[src/rtl/reg_file_pkg.sv]
// -----------------------------------------------------------------------------
// reg_file_pkg
// Shared constants for the multi-port ARM register file: default register
// width, select width, the program counter index and the offset added when
// the PC is read through a read port, plus the pending-vector type.
//
// Build option: define REG_FILE_BYPASS_EN to enable same-cycle write
// forwarding on the read ports (see reg_file_rd_port).
// -----------------------------------------------------------------------------
package reg_file_pkg;

    localparam int DEFAULT_DATA_W      = 32;
    localparam int DEFAULT_ADDR_W      = 4;
    localparam int DEFAULT_NUM_REGS    = 2 ** DEFAULT_ADDR_W;
    localparam int DEFAULT_PC_IDX      = 15;
    localparam int DEFAULT_PC_READ_OFS = 8;

    // One bit per architectural register; set while a load is outstanding.
    typedef logic [DEFAULT_NUM_REGS-1:0] pend_vec_t;

endpackage : reg_file_pkg

[src/rtl/reg_file_rd_port.sv]
// -----------------------------------------------------------------------------
// reg_file_rd_port
// One combinational read port of the register file. Selects a register,
// adds PC_READ_OFS when the PC is selected, and reports whether the selected
// register has a load outstanding.
//
// Build option REG_FILE_BYPASS_EN: when defined, same-cycle write data is
// forwarded (wr1 > wr0 > pc_en) and a returning load (wr1) hides the busy
// flag unless a new load is issued to the same register in the same cycle.
//
// Ports:
//   rd_sel_i      register select
//   regFile_i     registered contents of all registers
//   pend_i        registered pending vector
//   wr0_*_i       ALU write port (forwarding only)
//   wr1_*_i       load/writeback port (forwarding only)
//   pc_*_i        sequential PC update (forwarding only)
//   pend_*_i      load-issue request (busy forwarding only)
//   rd_data_o     read data
//   rd_busy_o     selected register is pending
// -----------------------------------------------------------------------------
module reg_file_rd_port
    import reg_file_pkg::*;
#(
    parameter int DATA_W      = DEFAULT_DATA_W,
    parameter int ADDR_W      = DEFAULT_ADDR_W,
    parameter int PC_IDX      = DEFAULT_PC_IDX,
    parameter int PC_READ_OFS = DEFAULT_PC_READ_OFS,
    localparam int NUM_REGS   = 2 ** ADDR_W
) (
    input  logic [ADDR_W-1:0]               rd_sel_i,
    input  logic [NUM_REGS-1:0][DATA_W-1:0] regFile_i,
    input  logic [NUM_REGS-1:0]             pend_i,
    input  logic                            wr0_en_i,
    input  logic [ADDR_W-1:0]               wr0_sel_i,
    input  logic [DATA_W-1:0]               wr0_data_i,
    input  logic                            wr1_en_i,
    input  logic [ADDR_W-1:0]               wr1_sel_i,
    input  logic [DATA_W-1:0]               wr1_data_i,
    input  logic                            pc_en_i,
    input  logic [DATA_W-1:0]               pc_data_i,
    input  logic                            pend_en_i,
    input  logic [ADDR_W-1:0]               pend_sel_i,
    output logic [DATA_W-1:0]               rd_data_o,
    output logic                            rd_busy_o
);

    localparam logic [ADDR_W-1:0] PC_SEL = ADDR_W'(PC_IDX);

    logic [DATA_W-1:0] rawData;

    // Pick the register contents (or the in-flight write when forwarding is
    // built in) and the busy flag for the selected register. The ordering of
    // the forwarding overrides gives wr1 the last word, then wr0, then pc_en.
    always_comb begin
        rawData   = regFile_i[rd_sel_i];
        rd_busy_o = pend_i[rd_sel_i];
`ifdef REG_FILE_BYPASS_EN
        if (pc_en_i && (rd_sel_i == PC_SEL)) begin
            rawData = pc_data_i;
        end
        if (wr0_en_i && (wr0_sel_i == rd_sel_i)) begin
            rawData = wr0_data_i;
        end
        if (wr1_en_i && (wr1_sel_i == rd_sel_i)) begin
            rawData = wr1_data_i;
            if (!(pend_en_i && (pend_sel_i == rd_sel_i))) begin
                rd_busy_o = 1'b0;
            end
        end
`endif
    end

    // The PC is presented to the datapath with its pipeline read offset;
    // the add wraps naturally at DATA_W bits.
    always_comb begin
        rd_data_o = rawData;
        if (rd_sel_i == PC_SEL) begin
            rd_data_o = rawData + DATA_W'(PC_READ_OFS);
        end
    end

`ifndef REG_FILE_BYPASS_EN
    logic unusedBypass;
    assign unusedBypass = ^{wr0_en_i, wr0_sel_i, wr0_data_i,
                            wr1_en_i, wr1_sel_i, wr1_data_i,
                            pc_en_i, pc_data_i, pend_en_i, pend_sel_i};
`endif

endmodule : reg_file_rd_port

[src/rtl/reg_file_mp.sv]
// -----------------------------------------------------------------------------
// reg_file_mp
// Multi-port ARM register file: three combinational read ports, two write
// ports (wr0 = ALU, wr1 = load/writeback), a sequential PC update port and a
// per-register pending-load scoreboard with a running pending count.
//
// Build option: REG_FILE_BYPASS_EN enables same-cycle forwarding on the read
// ports; without it reads always show registered state.
//
// Ports:
//   clk, reset                 clock, synchronous active-high reset
//   rd_sel_[abc]               read selects
//   rd_data_[abc]              read data (PC reads include PC_READ_OFS)
//   rd_busy_[abc]              selected register has a load pending
//   wr0_en/sel/data            ALU write port
//   wr1_en/sel/data            load/writeback port, clears pending bit
//   pc_en, pc_data             sequential PC update from fetch
//   pend_en, pend_sel          mark register pending (load issued)
//   pc_q                       raw PC contents
//   pend_count                 number of registers pending
// -----------------------------------------------------------------------------
module reg_file_mp
    import reg_file_pkg::*;
#(
    parameter int DATA_W      = DEFAULT_DATA_W,
    parameter int ADDR_W      = DEFAULT_ADDR_W,
    parameter int PC_IDX      = DEFAULT_PC_IDX,
    parameter int PC_READ_OFS = DEFAULT_PC_READ_OFS
) (
    input  logic              clk,
    input  logic              reset,
    input  logic [ADDR_W-1:0] rd_sel_a,
    input  logic [ADDR_W-1:0] rd_sel_b,
    input  logic [ADDR_W-1:0] rd_sel_c,
    output logic [DATA_W-1:0] rd_data_a,
    output logic [DATA_W-1:0] rd_data_b,
    output logic [DATA_W-1:0] rd_data_c,
    output logic              rd_busy_a,
    output logic              rd_busy_b,
    output logic              rd_busy_c,
    input  logic              wr0_en,
    input  logic [ADDR_W-1:0] wr0_sel,
    input  logic [DATA_W-1:0] wr0_data,
    input  logic              wr1_en,
    input  logic [ADDR_W-1:0] wr1_sel,
    input  logic [DATA_W-1:0] wr1_data,
    input  logic              pc_en,
    input  logic [DATA_W-1:0] pc_data,
    input  logic              pend_en,
    input  logic [ADDR_W-1:0] pend_sel,
    output logic [DATA_W-1:0] pc_q,
    output logic [ADDR_W:0]   pend_count
);

    localparam int NUM_REGS = 2 ** ADDR_W;
    localparam int CNT_W    = ADDR_W + 1;
    localparam logic [ADDR_W-1:0] PC_SEL = ADDR_W'(PC_IDX);

    logic [NUM_REGS-1:0][DATA_W-1:0] regFile_q, regFile_d;
    logic [NUM_REGS-1:0]             pend_q, pend_d;
    logic [CNT_W-1:0]                pendCount_q, pendCount_d;
    logic                            setOk, incr, decr;

    // Next register contents. Assignments are ordered lowest priority first
    // so that wr1 beats wr0 beats the sequential PC update on a shared target
    // (a branch writing r15 therefore wins over fetch).
    always_comb begin
        regFile_d = regFile_q;
        if (pc_en) begin
            regFile_d[PC_IDX] = pc_data;
        end
        if (wr0_en) begin
            regFile_d[wr0_sel] = wr0_data;
        end
        if (wr1_en) begin
            regFile_d[wr1_sel] = wr1_data;
        end
    end

    // Pending scoreboard. A returning load clears its bit, a newly issued
    // load sets it, and set wins on the same register. The PC can never be
    // pending. The count moves by at most one per cycle: it only rises when a
    // set lands on a clear bit and only falls when a clear really removes a
    // bit that is not immediately re-set.
    always_comb begin
        setOk  = pend_en && (pend_sel != PC_SEL);
        pend_d = pend_q;
        if (wr1_en) begin
            pend_d[wr1_sel] = 1'b0;
        end
        if (setOk) begin
            pend_d[pend_sel] = 1'b1;
        end
        incr = setOk && !pend_q[pend_sel];
        decr = wr1_en && pend_q[wr1_sel] && !(setOk && (pend_sel == wr1_sel));
        pendCount_d = pendCount_q + CNT_W'(incr) - CNT_W'(decr);
    end

    // State registers; reset discards every write and pend request in the
    // same cycle.
    always_ff @(posedge clk) begin
        if (reset) begin
            regFile_q   <= '0;
            pend_q      <= '0;
            pendCount_q <= '0;
        end else begin
            regFile_q   <= regFile_d;
            pend_q      <= pend_d;
            pendCount_q <= pendCount_d;
        end
    end

    assign pc_q       = regFile_q[PC_IDX];
    assign pend_count = pendCount_q;

    logic [2:0][ADDR_W-1:0] rdSel;
    logic [2:0][DATA_W-1:0] rdData;
    logic [2:0]             rdBusy;

    assign rdSel = {rd_sel_c, rd_sel_b, rd_sel_a};

    // Three identical read ports.
    for (genvar p = 0; p < 3; p++) begin : gRdPort
        reg_file_rd_port #(
            .DATA_W      (DATA_W),
            .ADDR_W      (ADDR_W),
            .PC_IDX      (PC_IDX),
            .PC_READ_OFS (PC_READ_OFS)
        ) uRdPort (
            .rd_sel_i   (rdSel[p]),
            .regFile_i  (regFile_q),
            .pend_i     (pend_q),
            .wr0_en_i   (wr0_en),
            .wr0_sel_i  (wr0_sel),
            .wr0_data_i (wr0_data),
            .wr1_en_i   (wr1_en),
            .wr1_sel_i  (wr1_sel),
            .wr1_data_i (wr1_data),
            .pc_en_i    (pc_en),
            .pc_data_i  (pc_data),
            .pend_en_i  (pend_en),
            .pend_sel_i (pend_sel),
            .rd_data_o  (rdData[p]),
            .rd_busy_o  (rdBusy[p])
        );
    end

    assign rd_data_a = rdData[0];
    assign rd_data_b = rdData[1];
    assign rd_data_c = rdData[2];
    assign rd_busy_a = rdBusy[0];
    assign rd_busy_b = rdBusy[1];
    assign rd_busy_c = rdBusy[2];

endmodule : reg_file_mp

[config.mk]
export PLATFORM = asap7
export DESIGN_NAME = reg_file_mp
export DESIGN_NICKNAME = d
export VERILOG_FILES = /design/src/rtl/reg_file_pkg.sv /design/src/rtl/reg_file_rd_port.sv /design/src/rtl/reg_file_mp.sv
export SDC_FILE = /design/constraint.sdc
export NUM_CORES = 2
export LEC_CHECK = 0
export ABC_AREA = 1
export BUFFER_PORTS_ARGS = -buffer_cell BUFx4_ASAP7_75t_R
export CAP_MARGIN = 20
export CORE_ASPECT_RATIO = 0.5
export CORE_MARGIN = 1
export CORE_UTILIZATION = 35
export CORNER = BC
export CTS_CLUSTER_SIZE = 24
export DETAILED_ROUTE_END_ITERATION = 6
export SLEW_MARGIN = 20
export SYNTH_ARGS = -nofsm -noshare
export SYNTH_HDL_FRONTEND = slang
export SYNTH_SLANG_ARGS = --single-unit
[constraint.sdc]
# times in ps, capacitances in fF
create_clock -name clk -period 760 [get_ports clk]
set_input_delay 152 -clock clk [delete_from_list [all_inputs] [get_ports clk]]
set_output_delay 152 -clock clk [all_outputs]
set_load 2 [all_outputs]
Word level (Yosys, flattened, before mapping)
Index checks and enable logic that the tools add are counted.

Equality and inequality tests: 5. Bitwise operators: 3. Reductions and logical operators: 10. Multiplexer cells: 34. Order comparisons: 9. $add $sub $neg: 5.

Operators with widths (number): 512-bit bitwise mux (2); 512-bit two-way mux (2); 32-bit binary-select mux with 4-bit select (3); 32-bit two-way mux (9); 32-bit demux with 4-bit select (2); 32-bit by 4-bit adder with 32-bit output, second input constant (3); 16-bit two-way mux (2); 4-bit by 5-bit < comparator with 1-bit output, second input constant (6); 1-bit binary-select mux with 4-bit select (5); 16-bit AND (1); 16-bit NOT (1); 16-bit bitwise OR (1); 4-bit == test, second input constant (3); 4-bit by 1-bit >= comparator with 1-bit output, second input constant (3); 1-bit demux with 4-bit select (2); 1-bit logical AND (8); 1-bit two-way mux (7); 5-bit by 1-bit adder with 5-bit output (1); 5-bit by 1-bit subtractor with 5-bit output (1); 4-bit == test (1); 4-bit != test, second input constant (1); 1-bit zero test (2).

Word-level logic and storage cells: 84. Input port bits: 126. Register bits after elaboration: 533.

Depth between registers and ports, before layout
Depth after elaboration: 9. Depth in mapped cells: 17. Gate-level depth less buffers: 15.

Hierarchy
From an unflattened synthesis, not the netlist that was laid out.

Cells, all modules: 7071. Area, all modules: 784.564 um2.

Modules (own cells, without submodules): reg_file_mp (sequential area each 155.423 um2, cells each 3357, area an instance 405.951 um2, times used 1); reg_file_rd_port (sequential area each 0.000 um2, cells each 1238, area an instance 126.204 um2, times used 3).

Least setup slack after synthesis
OpenSTA, ideal clock, no wires.

Path type: input -> output. From: input rd_sel_b[0]. To: output rd_data_b[19]. Data arrival time: 367.0 ps. Setup slack: 241.0 ps. Cell stages on the path: 14. Path buffers: 3. Cells stage by stage: BUFx6f > BUFx12f > BUFx6f > NOR2x1 > OAI21x1 > AOI21x1 > NOR2x1 > OAI21x1 > NAND2x1 > NOR2x2 > NAND3x2 > NOR2x1 > NAND2x1 > XNOR2x2.

Word-level cells in the longest chain between the ends: 4. Elaborated cells on any way between the ends: 5. Classes of those cells: add/sub (1); eq/ne (1); mux (3).

Ends and longest elaborated chain: start: declaration (line reg_file_mp.sv:33) `input logic [ADDR_W-1:0] rd_sel_b,`; 32-bit binary-select mux with 4-bit select (line reg_file_rd_port.sv:56) `rawData = regFile_i[rd_sel_i];`; 32-bit two-way mux (implied by the code) (line reg_file_rd_port.sv:56); 32-bit by 4-bit adder with 32-bit output (line reg_file_rd_port.sv:79) `rd_data_o = rawData + DATA_W'(PC_READ_OFS);`; 32-bit two-way mux (*) (line reg_file_rd_port.sv:78) `if (rd_sel_i == PC_SEL) begin`; end: declaration (line reg_file_mp.sv:36) `output logic [DATA_W-1:0] rd_data_b,`.

Mark *: on every way between the ends. The rest lies on a longest branch, timed or not. The select of a mux whose other input is x is not followed.

Final worst setup path
From: input rd_sel_a[0]. To: output rd_data_a[29].

Word-level cells in the longest chain between the ends: 4. Elaborated cells on any way between the ends: 5. Classes of those cells: add/sub (1); eq/ne (1); mux (3).

Ends and longest elaborated chain: start: declaration (line reg_file_mp.sv:32) `input logic [ADDR_W-1:0] rd_sel_a,`; 32-bit binary-select mux with 4-bit select (line reg_file_rd_port.sv:56); 32-bit two-way mux (implied by the code) (line reg_file_rd_port.sv:56); 32-bit by 4-bit adder with 32-bit output (line reg_file_rd_port.sv:79); 32-bit two-way mux (*) (line reg_file_rd_port.sv:78); end: declaration (line reg_file_mp.sv:35) `output logic [DATA_W-1:0] rd_data_a,`.

Marked as above.

==> run metrics <==
Worst EP required=608 ps; CTS Hold Bufs=0; Netlist Area Pre-Place=741 sq um; post_cts resized=0; Startpoint Class=input pin; worst-margin pin slew=261 ps; Root Buffer=BUFx16f; DRT iter0 DRCs=1419; fin crit period=724 ps; All-Layer GR Usage=14.9%; fin. max-slew vios=0; WL final=30.1 mm; Worst VDD drop=3.06 mV; Area Overhead vs Synth=2.75%; # DRC=0; Max-cap violations=0; highest clock rate=1380 MHz; Die Width=67.1 um; syn avg cell area=0.110 sq um; Final TNS setup=0 ps; Fin. Hold Viols=0; row count=120; period utilization=95.3%; vias in the first global route=54600; worst min-delay path category=reg2reg; Cells after Synth=6732; filler instances=10300; first-pass GRT wire length=40.4 mm; Yosys reg bits=533; post-layout util=36.2%; Ant. Diodes=0; routability cong.=0.638; clk slew on worst S/H paths=17 ps; crit path max fanout=69; Num CTS Buffers=30; Max-Slew Margin vs Limit=18.6%; final antenna-violating net count=0; DIE AREA=0.00232 sq mm; Critical Path AT=572 ps; GRT Residual Overflow=0; Seq/Total Area, Yosys=21.0%; average wire per cell in the routed design=4.34 um; Worst Setup End Kind=output port; power per cell area=4150 mW/mm^2; core area=0.00211 sq mm; Initial Util=35.2%; share of layout cells above drive strength 1=21.4%; synth cell count leaders=NOR2x1, AO21x1, DFFHQNx1, BUFx2, INVx1; LEAKAGE=484 nW; Post-CTS Setup Inserts=0; IO Pins=262; Die Span Y=34.5 um; unrepaired setup endpoints after global routing=no; critical setup path kind=in2out; via count=66900; CTS Sinks=533; ys flop type=DFFHQNx1; Final setup viols=0; htree depth=1; post-synth top area share=21.0%; synth warn=1; Netlist cell types=46; final non-filler cell area=762 sq um; CTS tree=done; placed instance area=743 sq um; buffers added on ports=261; Async SR Flop Fraction=0%; syn_nets=6859; most area-hungry cell type in the Yosys netlist=DFFHQNx1; Pre-antenna DRT Iters=6; most common cell in the netlist=NOR2x1; ranking of synthesized cells by area=DFFHQNx1, NOR2x1, AO21x1, OAI21x1, OA21x2; DP Wirelength=20.8 mm; Max Root-Sink Buffers=3; clk_skew=5.45 ps; Final nets=6679; largest net degree at the start of global routing=77; Worst-Skew Late Latency=78 ps; vias per std cell=9.64; status=complete, no violations
## critical path, cell delays in order
cell     delay (ps)
BUFx8            20
BUFx6f           34
BUFx3            53
NAND2x1          15
AND3x1           21
OAI21x1           8
NAND2x1          24
OAI21x1          29
NOR2x2           20
AND2x4           20
NAND2x2           8
NOR2x1           17
NAND2x1          10
XOR2x2           24
BUFx4            18
## sequential cells by signal (all words and copies together) (netlist names)
signal	count
pend_count	5
regFile_q	480
pend_q	16
pc_q	32
## final timing paths
| path | startpoint | endpoint | slack, ps | cells past startpoint |
|---|---|---|---|---|
| max | rd_sel_a[0] | rd_data_a[29] | 36 | 15 |
| min | regFile_q[122] | regFile_q[122] | 48 | 1 |
| max reg2reg | pend_q[8] | pend_count[4] | 460 | 12 |
| min reg2reg | regFile_q[122] | regFile_q[122] | 48 | 1 |
## layer usage
metal  vias to the layer above  wire length [um]  track usage, %
M4                         821              5100            7.27
M3                        6350             13800            29.1
M2                       37100              9900            32.6
M5                          18              1300            3.76
M6                           6                 8               0
M1                       22600                 -               -
M7                           -                 5               0
## logic make-up after synthesis
kind of cell,after synthesis,synth area share (%)
simple gates,2377,29.4
fa+ha+maj,1,0.0275
buf+inv,1165,10.5
compound gates,2587,37.6
flops,533,21.0
xor+xnor,69,1.51
## layout make-up
type,count,area [sq um],area share (%)
multi-input cells,5034,508,66.7
flip-flops and latches,533,155,20.4
repair buffers,458,47.6,6.25
inverters,495,22.2,2.91
clock buffers,48,16.7,2.20
well taps,362,10.6,1.39
clock inverters,8,1.01,0.132
## stage by stage
step | worst slack, ps | instances | power (mW) | hold WS [ps]
6_report | 35.7 | 6938 | 3.16 | 48.4
4_1_cts | 87.6 | 6937 | 3.13 | 47.6
5_1_grt | 38.5 | 6938 | 3.20 | 49.9
2_1_floorplan | 241 | 6732 | 1.86 | 43.9
3_3_place_gp | 90.5 | 6878 | 2.06 | 46.9
3_5_place_dp | 85.8 | 6881 | 2.07 | 47.3
## layout by cell type (no fill, tap or decap), types with 150 or more instances in the layout
| cell type | synthesis | layout |
|---|---|---|
| AO32x1 | 151 | 151 |
| DFFHQNx1 | 533 | 533 |
| NOR2x1 | 1028 | 1028 |
| AOI21x1 | 243 | 243 |
| AND2x2 | 341 | 341 |
| BUFx3 | 105 | 150 |
| AO221x1 | 161 | 161 |
| NAND2x1 | 429 | 428 |
| OA21x2 | 405 | 405 |
| INVx1 | 479 | 478 |
| OAI21x1 | 478 | 478 |
| AO21x1 | 1010 | 1010 |
| AND3x1 | 434 | 434 |
| BUFx4 | 2 | 258 |
## power by group
part	switching [mW]	leakage [nW]	internal, mW
combinational	0.567	379	0.351
clock	0.443	17.7	0.666
sequential	0.0350	87.6	1.10
total	1.05	484	2.12
Note: power is estimated with default switching activity, not from simulation.
